===== src/rtl/eth_hdr_parser.sv =====
// Ethernet L2 header parser: forwards a 64-bit stream unchanged and emits one
// metadata record per frame (MACs, EtherType, optional 802.1Q tag, runt flag).
module eth_hdr_parser #(
    parameter int unsigned DATA_WIDTH = 64,
    parameter int unsigned USER_WIDTH = 1,
    parameter logic [15:0] VLAN_TPID  = 16'h8100
) (
    input  logic                  clk,
    input  logic                  rst_n,
    input  logic [DATA_WIDTH-1:0] s_tdata,
    input  logic                  s_tvalid,
    output logic                  s_tready,
    input  logic                  s_tlast,
    input  logic [USER_WIDTH-1:0] s_tuser,
    output logic [DATA_WIDTH-1:0] m_tdata,
    output logic                  m_tvalid,
    input  logic                  m_tready,
    output logic                  m_tlast,
    output logic [USER_WIDTH-1:0] m_tuser,
    output logic                  meta_valid,
    input  logic                  meta_ready,
    output logic [47:0]           meta_dst_mac,
    output logic [47:0]           meta_src_mac,
    output logic [15:0]           meta_ethertype,
    output logic                  meta_vlan_valid,
    output logic [15:0]           meta_vlan_tci,
    output logic                  meta_runt,
    output logic [31:0]           frames_parsed
);

    if (DATA_WIDTH != 64) begin : g_bad_width
        $fatal(1, "eth_hdr_parser supports DATA_WIDTH=64 only");
    end

    typedef enum logic [1:0] {ST_B0, ST_B1, ST_B2, ST_PAY} state_e;

    state_e      state_q;
    logic [47:0] dst_q;
    logic [47:0] src_q;
    logic [15:0] tci_q;

    logic        meta_valid_q;
    logic [47:0] meta_dst_q;
    logic [47:0] meta_src_q;
    logic [15:0] meta_et_q;
    logic        meta_vv_q;
    logic [15:0] meta_tci_q;
    logic        meta_runt_q;
    logic [31:0] frames_q;

    logic [63:0] beat_be;
    logic        outer_vlan_c;
    logic        hdr_done_c;
    logic        hold_c;
    logic        xfer_c;
    logic        emit_c;
    logic [47:0] rec_dst_d;
    logic [47:0] rec_src_d;
    logic [15:0] rec_et_d;
    logic        rec_vv_d;
    logic [15:0] rec_tci_d;
    logic        rec_runt_d;

    // Frame byte order view: beat byte 0 lands in [63:56]
    always_comb begin
        beat_be = '0;
        for (int i = 0; i < 8; i++) begin
            beat_be[63-8*i -: 8] = s_tdata[8*i +: 8];
        end
    end

    assign outer_vlan_c = (beat_be[31:16] == VLAN_TPID);

    // Record that would be emitted by the current beat, and whether it completes one
    always_comb begin
        hdr_done_c = 1'b0;
        rec_dst_d  = '0;
        rec_src_d  = '0;
        rec_et_d   = '0;
        rec_vv_d   = 1'b0;
        rec_tci_d  = '0;
        rec_runt_d = 1'b0;
        case (state_q)
            ST_B0: begin
                hdr_done_c = s_tlast;
                rec_dst_d  = beat_be[63:16];
                rec_src_d  = {beat_be[15:0], 32'h0};
                rec_runt_d = 1'b1;
            end
            ST_B1: begin
                hdr_done_c = s_tlast || !outer_vlan_c;
                rec_dst_d  = dst_q;
                rec_src_d  = {src_q[47:32], beat_be[63:32]};
                if (outer_vlan_c) begin
                    rec_vv_d   = 1'b1;
                    rec_tci_d  = beat_be[15:0];
                    rec_et_d   = VLAN_TPID;
                    rec_runt_d = 1'b1;
                end else begin
                    rec_et_d   = beat_be[31:16];
                end
            end
            ST_B2: begin
                hdr_done_c = 1'b1;
                rec_dst_d  = dst_q;
                rec_src_d  = src_q;
                rec_vv_d   = 1'b1;
                rec_tci_d  = tci_q;
                rec_et_d   = beat_be[63:48];
            end
            default: hdr_done_c = 1'b0;
        endcase
    end

    // Only the header-completing beat waits for the previous record to drain
    assign hold_c   = meta_valid_q && !meta_ready && hdr_done_c;
    assign s_tready = m_tready && !hold_c;
    assign m_tvalid = s_tvalid && !hold_c;
    assign m_tdata  = s_tdata;
    assign m_tlast  = s_tlast;
    assign m_tuser  = s_tuser;
    assign xfer_c   = s_tvalid && s_tready;
    assign emit_c   = xfer_c && hdr_done_c;

    always_ff @(posedge clk) begin
        if (!rst_n) begin
            state_q      <= ST_B0;
            dst_q        <= '0;
            src_q        <= '0;
            tci_q        <= '0;
            meta_valid_q <= 1'b0;
            meta_dst_q   <= '0;
            meta_src_q   <= '0;
            meta_et_q    <= '0;
            meta_vv_q    <= 1'b0;
            meta_tci_q   <= '0;
            meta_runt_q  <= 1'b0;
            frames_q     <= '0;
        end else begin
            if (meta_valid_q && meta_ready) begin
                meta_valid_q <= 1'b0;
                frames_q     <= frames_q + 32'd1;
            end
            if (emit_c) begin
                meta_valid_q <= 1'b1;
                meta_dst_q   <= rec_dst_d;
                meta_src_q   <= rec_src_d;
                meta_et_q    <= rec_et_d;
                meta_vv_q    <= rec_vv_d;
                meta_tci_q   <= rec_tci_d;
                meta_runt_q  <= rec_runt_d;
            end
            if (xfer_c) begin
                case (state_q)
                    ST_B0: begin
                        dst_q   <= beat_be[63:16];
                        src_q   <= {beat_be[15:0], 32'h0};
                        tci_q   <= '0;
                        state_q <= s_tlast ? ST_B0 : ST_B1;
                    end
                    ST_B1: begin
                        src_q[31:0] <= beat_be[63:32];
                        if (outer_vlan_c) tci_q <= beat_be[15:0];
                        state_q <= s_tlast ? ST_B0 : (outer_vlan_c ? ST_B2 : ST_PAY);
                    end
                    ST_B2:   state_q <= s_tlast ? ST_B0 : ST_PAY;
                    default: if (s_tlast) state_q <= ST_B0;
                endcase
            end
        end
    end

    assign meta_valid      = meta_valid_q;
    assign meta_dst_mac    = meta_dst_q;
    assign meta_src_mac    = meta_src_q;
    assign meta_ethertype  = meta_et_q;
    assign meta_vlan_valid = meta_vv_q;
    assign meta_vlan_tci   = meta_tci_q;
    assign meta_runt       = meta_runt_q;
    assign frames_parsed   = frames_q;

`ifndef SYNTHESIS
    a_m_stable: assert property (@(posedge clk) disable iff (!rst_n)
        (m_tvalid && !m_tready) |=> (m_tvalid && $stable(m_tdata) && $stable(m_tlast) && $stable(m_tuser)));
    a_meta_stable: assert property (@(posedge clk) disable iff (!rst_n)
        (meta_valid && !meta_ready) |=> (meta_valid && $stable(meta_dst_mac) && $stable(meta_src_mac)
            && $stable(meta_ethertype) && $stable(meta_vlan_valid) && $stable(meta_vlan_tci)
            && $stable(meta_runt)));
    a_state_legal: assert property (@(posedge clk) disable iff (!rst_n)
        state_q inside {ST_B0, ST_B1, ST_B2, ST_PAY});
`endif

endmodule


===== config.mk =====
export PLATFORM = asap7
export DESIGN_NAME = eth_hdr_parser
export DESIGN_NICKNAME = d
export VERILOG_FILES = /design/src/rtl/eth_hdr_parser.sv
export SDC_FILE = /design/constraint.sdc
export NUM_CORES = 1
export LEC_CHECK = 0
export ABC_AREA = 1
export BUFFER_PORTS_ARGS = -buffer_cell BUFx3_ASAP7_75t_R
export CORE_MARGIN = 1.2
export CORE_UTILIZATION = 45
export CORNER = BC
export CTS_BUF_LIST = BUFx8_ASAP7_75t_R
export CTS_CLUSTER_DIAMETER = 50
export DETAILED_ROUTE_END_ITERATION = 6
export GPL_ROUTABILITY_DRIVEN = 0
export PLACE_DENSITY = 0.73
export SYNTH_ARGS = -nofsm -noshare
export SYNTH_HDL_FRONTEND = slang
export SYNTH_SLANG_ARGS = --single-unit

===== constraint.sdc =====
# times in ps, capacitances in fF
create_clock -name clk -period 564 [get_ports clk]
set_clock_uncertainty 10 [all_clocks]
set_input_delay 112.8 -clock clk [delete_from_list [all_inputs] [get_ports clk]]
set_output_delay 112.8 -clock clk [all_outputs]
set_load 5 [all_outputs]

==> run summary, run 1 <==
Fin. max-slew vios: 0
Longest Clk Path Bufs: 3
Syn avg cell area: 0.1228 um^2
RSZ-0062 raised after global routing: no
# IOs: 302
DR vias/cell: 7.635
Area growth syn-to-layout: 11.14%
Mapped Nets: 1990
Type of the worst setup path: reg2out
Nets: 2137
Synth top area share: 0.3429
Max-cap viol count: 0
Die width: 25.28 um
Area contributors post-synth: DFFHQNx1, AOI21x1, OAI21x1
Worst Reg-to-Reg Cells: 6
Via Count: 17225
Period utilization: 0.7552
Drc violations: 0
Synth Register Bits: 277
H-tree levels: 2
Power density cells: 6545 nW/um^2
Post-synthesis cell area: 235.6 um^2
F_max: 2348 MHz
Total wire length: 5808 um
Hold_sp: frames_parsed[19]
Clock slew at reported path FFs: 12 ps
Post-CTS sizing: 0
Fin Setup TNS: 0 ps
Mapped Cells: 1919
Cell taking the most area after synthesis: DFFHQNx1
CTS Buf Count: 35
Worst hold path cell count: 1
WL/cell: 2.574 um
Ant. Diodes: 0
Final ANT Viol Nets: 0
Final min period: 425.9 ps
Reg-to-reg critical path endpoint: src_q[37]
Slew headroom: 0.1938
Distinct cells, synth: 29
Pleak: 164.0 nW
Share of layout cells above drive strength 1: 0.2016
First-pass GRT wire length: 8774 um
Final setup fails: 0
CTS tree: built
HPWL Detailed: 3999 um
Post-CTS Setup Bufs: 0
Root Buffer: BUFx8
Syn. warnings: 1
Maximum vdd drop: 0.001614 V
Multi-input logic area: 124.4 um^2
R2R setup slack: 161 ps
Die extent in y: 25.28 um
Core area: 516.8 um^2
Clock Sinks: 277
CP endpoint kind: output port
Final hold vios: 0
Worst Path Arrival: 303 ps
Vias in the first global route: 15475
CTS Hold Bufs: 0
Hold/Removal Path Class: reg2reg
Status: finished clean
Worst-Skew Late Latency: 63 ps
CP max FO: 42
Most frequent cells in the layout: BUFx3, INVx1, DFFHQNx1
Overall power: 0.001713 W
Port-buffer cells: 299
Die ar.: 639.0 um^2
Fill count: 2682
Largest net degree at the start of global routing: 98
Worst-margin pin slew: 258.0 ps
Most common cell after layout, fill and taps aside: BUFx3
R2R Path Start: state_q[1]
Seq/Total Area, Yosys: 0.3429
GRT Total Usage: 0.1071
DRT iter0 DRCs: 354
Initial DRT Pass Iterations: 4
Row cnt: 84
Initial Util: 0.4558
Sink of the worst hold path: frames_parsed[19]
Global route overflow: 0
Critical path startpoint category: flop
FF+latch area: 80.77 um^2
Critical path data required time: 441 ps
[metrics by stage]
stage	area, um^2	utilization	setup WS, ps	hold slack, ps	std cells
6_report	261.8	0.5066	138.1	30.45	2256
5_1_grt	261.8	0.5066	126.7	31.03	2256
4_1_cts	261.8	0.5066	133.8	30.32	2256
3_5_place_dp	253.1	0.4898	164.5	29.97	2197
3_3_place_gp	253.1	0.4898	166.5	29.31	2197
2_1_floorplan	235.6	-	231.5	28.00	1919
[power breakdown]
group / total [W] / switching (W) / leakage [nW] / internal (W)
clock network: 0.000653 / 0.000280 / 7.28 / 0.000372
registers: 0.000773 / 0.00000532 / 45.6 / 0.000768
logic: 0.000288 / 0.000202 / 111 / 0.0000862
total: 0.00171 / 0.000487 / 164 / 0.00123
[area by class of cell]
| class | count | area share |
|---|---|---|
| repair buffers | 328 | 0.1127 |
| flip-flops and latches | 277 | 0.3085 |
| clock inverters | 13 | 0.002395 |
| clock buffers | 46 | 0.03074 |
| inverters | 307 | 0.05179 |
| well taps | 168 | 0.01871 |
| multi-input cells | 1117 | 0.4751 |
[flip-flops by register name, indices dropped and copies added (netlist names)]
register / flops
meta_runt: 1
meta_src_mac: 48
meta_dst_mac: 48
meta_vlan_tci: 16
meta_ethertype: 16
state_q: 2
meta_valid: 1
src_q: 48
frames_parsed: 32
tci_q: 16
meta_vlan_valid: 1
dst_q: 48
[layer usage]
metal	up-vias	wire, um	GRT usage
M2	9418	2167	0.2489
M4	226	630	0.03066
M7	-	0	0
M6	0	0	0
M1	6509	-	-
M3	1072	2803	0.2156
M5	0	206	0.02611
[Yosys cell counts (all sizes together)]
| cell type | count |
|---|---|
| AND4 | 4 |
| OR2 | 1 |
| BUF | 218 |
| AO21 | 48 |
| AO22 | 80 |
| OAI21 | 256 |
| OR4 | 3 |
| NAND2 | 191 |
| OA21 | 19 |
| AO32 | 9 |
| NOR3 | 5 |
| NAND3 | 86 |
| AND3 | 80 |
| AND2 | 13 |
| AOI21 | 264 |
| NOR2 | 56 |
| AOI221 | 2 |
| DFFHQN | 277 |
| INV | 307 |
[how the worst max path moves through the flow]
stage / from / endpoint / slack, ps / cells past startpoint
after floorplan: s_tdata[44] / m_tvalid / 231 / 7
after global placement: s_tdata[32] / meta_runt / 166 / 10
after detailed placement: s_tdata[32] / meta_runt / 165 / 10
after CTS: state_q[1] / s_tready / 134 / 6
after global routing: state_q[1] / s_tready / 127 / 6
final: state_q[1] / s_tready / 138 / 6
[worst max-delay path: stages (launching register included)]
cell	delay (ps)
DFFHQNx1	75
BUFx3	57
AO21x1	33
INVx1	13
AOI21x1	20
NOR2x1	17
BUFx3	20
[kinds of logic after synthesis]
kind of cell | after synthesis | share of synthesized area
DFF | 277 | 0.3429
buffers and inverters | 525 | 0.1294
and+or+nand+nor | 439 | 0.1935
AOI/OAI and AO/OA | 678 | 0.3343
(Power assumes the default switching activity.)
==> run 2, diff against run 1 <==
ABC_AREA = 0   (was 1)
PLACE_DENSITY = 0.77   (was 0.73)
clock period = 360 ps   (was 564 ps; I/O delays follow)
==> run summary, run 2 <==
Initial Util: 0.4602 (+0.004356)
Critical path's slowest cell: DFFHQNx1
Hold/Removal Path Class: in2reg
Final setup fails: 0 (unchanged)
Worst-Skew Late Latency: 64 ps (about the same)
H-tree levels: 2 (unchanged)
Final ANT Viol Nets: 0 (unchanged)
Synth Register Bits: 277 (unchanged)
M4 wire length: 730 um (+16%)
Core area: 427.7 um^2 (-17%)
F_max: 3027 MHz
Type of the worst setup path: reg2out
Drc violations: 0 (unchanged)
Share of layout cells above drive strength 1: 0.4127 (+0.2111)
Crit-path cells: INVx2 > AND2x2 > OA21x2 > NOR2x1 > OA21x2 > BUFx3
GRT Total Usage: 0.1064 (-0.0007551)
Crit path top cell by count: OA21x2
Pleak: 147.1 nW (-10%)
Total wire length: 5006 um (-14%)
Clock slew at reported path FFs: 12 ps (about the same)
Top-count cell post-synth: DFFHQNx1
WL/cell: 2.613 um (+1.5%)
Cell taking the most area after synthesis: DFFHQNx1
Worst Path Arrival: 248 ps (-55 ps)
CTS Buf Count: 34 (-2.9%)
Overall power: 0.002888 W (+69%)
Final min period: 330.4 ps
Most frequent cells in the layout: BUFx3, DFFHQNx1, INVx1
Row cnt: 76 (-9.5%)
Post-CTS sizing: 0 (unchanged)
Fill count: 2109 (-21%)
First-pass GRT wire length: 7441 um (-15%)
Post-synthesis cell area: 196.8 um^2 (-16%)
Top cell types by occurrence after synthesis: DFFHQNx1, INVx1, OA211x2, BUFx2, AO21x1
Die ar.: 543.5 um^2 (-15%)
Period utilization: 0.9177
Global route overflow: 0 (unchanged)
Ys async rst share: 0 (unchanged)
Slew headroom: 0.5281 (+0.3343)
Top_reg_cell synth: DFFHQNx1
Port-buffer cells: 299 (unchanged)
Via Count: 15548 (-9.7%)
Final core utilization: 0.5218 (+0.01521)
RSZ-0062 raised after global routing: no
Critical path data required time: 278 ps (-163 ps)
# IOs: 302 (unchanged)
Seq/Total Area, Yosys: 0.4104 (+0.06752)
Mapped Cells: 1587 (-17%)
Maximum vdd drop: 0.004872 V (+200%)
Max-cap viol count: 0 (unchanged)
Syn. warnings: 1 (unchanged)
Wl on M2: 1825 um (-16%)
Fin. max-slew vios: 0 (unchanged)
Synth top area share: 0.4104 (+0.06752)
Nets: 1812 (-15%)
Critical path startpoint category: flop
M3 Wirelength: 2252 um (-20%)
CP max FO: 12 (-71%)
Power density cells: 12940 nW/um^2 (+98%)
Clock Sinks: 277 (unchanged)
Largest net degree at the start of global routing: 84 (-14%)
Initial DRT Pass Iterations: 4 (unchanged)
Vias in the first global route: 13555 (-12%)
Area growth syn-to-layout: 13.39%
Critical path's largest stage delay: 64 ps (-11 ps)
DRT iter0 DRCs: 446 (+26%)
Area contributors post-synth: DFFHQNx1, OA211x2, BUFx2
CP endpoint kind: output port
Die extent in y: 23.31 um (-7.8%)
CTS tree: built
DR vias/cell: 8.115 (+6.3%)
Root Buffer: BUFx8
Distinct cells, synth: 30 (+3.4%)
Syn avg cell area: 0.1240 um^2 (+1.0%)
Longest Clk Path Bufs: 3 (unchanged)
HPWL Detailed: 3392 um (-15%)
Post-CTS Setup Bufs: 0 (unchanged)
Most common cell after layout, fill and taps aside: BUFx3
Worst-margin pin slew: 151.0 ps (-107.0 ps)
CTS Hold Bufs: 0 (unchanged)
Mapped Nets: 1658 (-17%)
Final hold vios: 0 (unchanged)
Fin Setup TNS: 0 ps (unchanged)
Status: finished clean
Ant. Diodes: 0 (unchanged)
Die width: 23.31 um (-7.8%)
## run 2: cell count changes after synthesis, sizes merged, moves of 28 or more
cell	previous run	this run
INV	307	247
OA211	0	194
AO22	80	19
OAI21	256	11
AND3	80	52
NAND3	86	0
AO32	9	67
OR3	0	39
AND2	13	52
AOI21	264	0
AO21	48	153
AO222	0	29
NAND2	191	94
## run 2: critical path, delay by kind of cell, from the launching register on
kind,cells,cell delay (ps)
simple gates,2,35
compound gates,2,40
flops,1,64
buf+inv,2,44
## run 2: layout make-up
cell class | instances | area [um^2] | area share
multi-input cells | 858 | 89.91 | 0.4029
flip-flops and latches | 277 | 80.77 | 0.3619
repair buffers | 323 | 28.80 | 0.1290
inverters | 247 | 10.82 | 0.04847
clock buffers | 43 | 7.523 | 0.03371
well taps | 152 | 4.432 | 0.01986
clock inverters | 16 | 0.9185 | 0.004116
## run 2: cells by family after synthesis
family / after synthesis / synth area share
and+or+nand+nor: 341 / 0.1561
AOI/OAI and AO/OA: 504 / 0.2895
xor gates and xnor gates: 13 / 0.01059
buffers and inverters: 452 / 0.1334
DFF: 277 / 0.4104
## run 2: metrics by stage
stage                     std cells  hold WS [ps]  setup WS [ps]  instance area, um^2
after floorplan                1587         32.15          90.86                196.8
after global placement         1857         32.65          44.01                214.7
after detailed placement       1857         32.97          42.80                214.7
after CTS                      1916         12.30          25.24                223.2
after global routing           1916         11.62          17.45                223.2
final                          1916         15.93          29.62                223.2
## run 2: where the power goes
group	internal, W	leakage [nW]	total [W]	switching (W)
combinational	0.000267	94.8	0.000596	0.000329
clock	0.000552	7.05	0.000996	0.000444
sequential	0.00126	45.3	0.00130	0.0000341
## run 2: final timing paths
check	slack, ps	depth (start not counted)	to	start
max	30	6	s_tready	state_q[0]
min	16	2	src_q[0]	s_tdata[24]
max reg2reg	58	7	src_q[10]	state_q[0]
min reg2reg	33	2	src_q[30]	src_q[30]
## run 2: layer usage
layer / part of all wire / track usage
M2: 0.36 / 0.2535
M3: 0.45 / 0.2002
M4: 0.15 / 0.04214
M5: 0.039 / 0.02615
M6: 0 / 0
M7: 0 / 0
==> run 3, diff against run 2 <==
CORE_UTILIZATION = 52   (was 45)
PLACE_DENSITY = 0.86   (was 0.77)
==> run summary, run 3 (synthesis gave the netlist of run 2 again) <==
Critical path's largest stage delay: 65 ps (about the same)
Fill count: 1784 (-15%)
Type of the worst setup path: reg2out
Post-CTS sizing: 0 (unchanged)
# IOs: 302 (unchanged)
Core area: 371.6 um^2 (-13%)
CP endpoint kind: output port
Global route overflow: 0 (unchanged)
Worst Path Arrival: 237 ps (-11 ps)
Pre-CTS WS: 50.34 ps (+7.538 ps)
CTS Hold Bufs: 0 (unchanged)
Hold/Removal Path Class: in2reg
R2R Path Start: state_q[1]
CTS Buf Count: 34 (unchanged)
Drc violations: 0 (unchanged)
Area growth syn-to-layout: 13.45% (about the same)
Crit-path cells: NAND2x1 > OAI21x1 > NOR2x1 > OA21x2 > BUFx3
Initial Util: 0.5296 (+0.06945)
Die extent in y: 21.85 um (-6.3%)
Final hold vios: 0 (unchanged)
RSZ-0062 raised after global routing: no
H-tree levels: 2 (unchanged)
Post-CTS Setup Bufs: 0 (unchanged)
Family with the most delay on the worst path: flip-flops
Initial DRT Pass Iterations: 4 (unchanged)
Row cnt: 71 (-6.6%)
Worst setup margin: 41.06 ps (+11.44 ps)
Total wire length: 4920 um (-1.7%)
Ant. Diodes: 0 (unchanged)
Worst-Skew Late Latency: 63 ps (about the same)
Max-cap viol count: 0 (unchanged)
Worst Reg-to-Reg Cells: 6 (-1)
CP Buf/Inv Count: 1 (-1)
Die ar.: 477.6 um^2 (-12%)
Period utilization: 0.8859 (-0.03177)
Critical path's slowest cell: DFFHQNx1
F_max: 3135 MHz (+3.6%)
Root Buffer: BUFx8
Critical path data required time: 278 ps (about the same)
DR vias/cell: 8.119 (about the same)
Most common cell after layout, fill and taps aside: BUFx3
Multi-input logic area: 89.91 um^2 (unchanged)
R2R setup slack: 73 ps (+15 ps)
FF+latch area: 80.77 um^2 (unchanged)
Internal: 0.002046 W (-1.7%)
Die width: 21.85 um (-6.3%)
Sw Ratio: 0.2796 (about the same)
Worst-margin pin slew: 152.0 ps (+1.050 ps)
Status: finished clean
Share of layout cells above drive strength 1: 0.4122 (-0.0004674)
Hold_sp: s_tdata[16]
Slew headroom: 0.5249 (-0.003282)
Psw: 0.0007939 W (-1.7%)
Maximum vdd drop: 0.003909 V (-20%)
Final min period: 318.9 ps (-11.44 ps)
GRT Total Usage: 0.1189 (+0.01249)
Reg-to-reg critical path endpoint: meta_dst_mac[40]
First-pass GRT wire length: 7420 um (-0.28%)
Sink of the worst hold path: src_q[8]
Final ANT Viol Nets: 0 (unchanged)
DRT iter0 DRCs: 566 (+27%)
Most frequent cells in the layout: BUFx3, DFFHQNx1, INVx1
CP max FO: 12 (unchanged)
WL/cell: 2.579 um (-1.3%)
CTS tree: built
Final setup fails: 0 (unchanged)
Clock network fraction of total power: 0.333 (-0.012)
Fin. max-slew vios: 0 (unchanged)
Pleak: 147.5 nW (+0.24%)
Nets: 1816 (+0.22%)
Combinational power share: 0.211 (+0.005)
Worst hold path cell count: 2 (unchanged)
Vias in the first global route: 13748 (+1.4%)
HPWL Detailed: 3442 um (+1.5%)
Power density cells: 12720 nW/um^2 (-1.7%)
Clock Sinks: 277 (unchanged)
Port-buffer cells: 299 (unchanged)
Fin Setup TNS: 0 ps (unchanged)
Critical path startpoint category: flop
Largest net degree at the start of global routing: 85 (+1.2%)
Longest Clk Path Bufs: 3 (unchanged)
Clock slew at reported path FFs: 13 ps (about the same)
Via Count: 15491 (-0.37%)
Power share of the sequential group: 0.456 (+0.007)
-- run 3: changes by cell type in the layout (fill, tap and decap cells not counted), sizes merged --
cell	before	now
BUF	366	367
CKINVDC	0	1
-- run 3: layout make-up --
class / instances / share of cell area
timing repair buffer: 327 / 0.1318
clock buffer: 40 / 0.03134
clock inverter: 17 / 0.005420
inverter: 247 / 0.04845
multi-input combinational: 858 / 0.4027
tap: 142 / 0.01854
sequential: 277 / 0.3617
-- run 3: metrics by stage --
stage               total power (W)  hold WS [ps]  std cells  area [um^2]  utilization
finish                     0.002840         17.46       1908        223.3       0.6008
global route               0.002902         14.10       1908        223.3       0.6008
CTS                        0.002842         14.39       1908        223.3       0.6008
detailed placement         0.001926         33.00       1851        215.1       0.5788
global placement           0.001921         32.57       1851        215.1       0.5788
floorplan                  0.001777         32.15       1587        196.8            -
-- run 3: power groups by stage --
stage | Sequential, W | Combinational [W] | Clock [W]
floorplan | 0.00133 | 0.000449 | 0
global placement | 0.00133 | 0.000591 | 0
detailed placement | 0.00133 | 0.000595 | 0
CTS | 0.00130 | 0.000598 | 0.000947
global route | 0.00130 | 0.000619 | 0.000984
finish | 0.00130 | 0.000598 | 0.000945
-- run 3: worst max path at each step --
stage	from	end	depth (start not counted)
after floorplan	s_tdata[38]	m_tvalid	5
after global placement	s_tdata[38]	m_tvalid	7
after detailed placement	s_tdata[38]	m_tvalid	7
after CTS	state_q[1]	m_tvalid	5
after global routing	state_q[1]	m_tvalid	5
final	state_q[1]	m_tvalid	5
-- run 3: layer usage --
metal / up-vias / global-route usage / routed length [um]
M7: - / 0 / 0
M6: 0 / 0 / 0
M5: 0 / 0.03033 / 211
M4: 221 / 0.04028 / 672
M3: 1325 / 0.2432 / 2388
M2: 8177 / 0.2642 / 1648
M1: 5768 / - / -
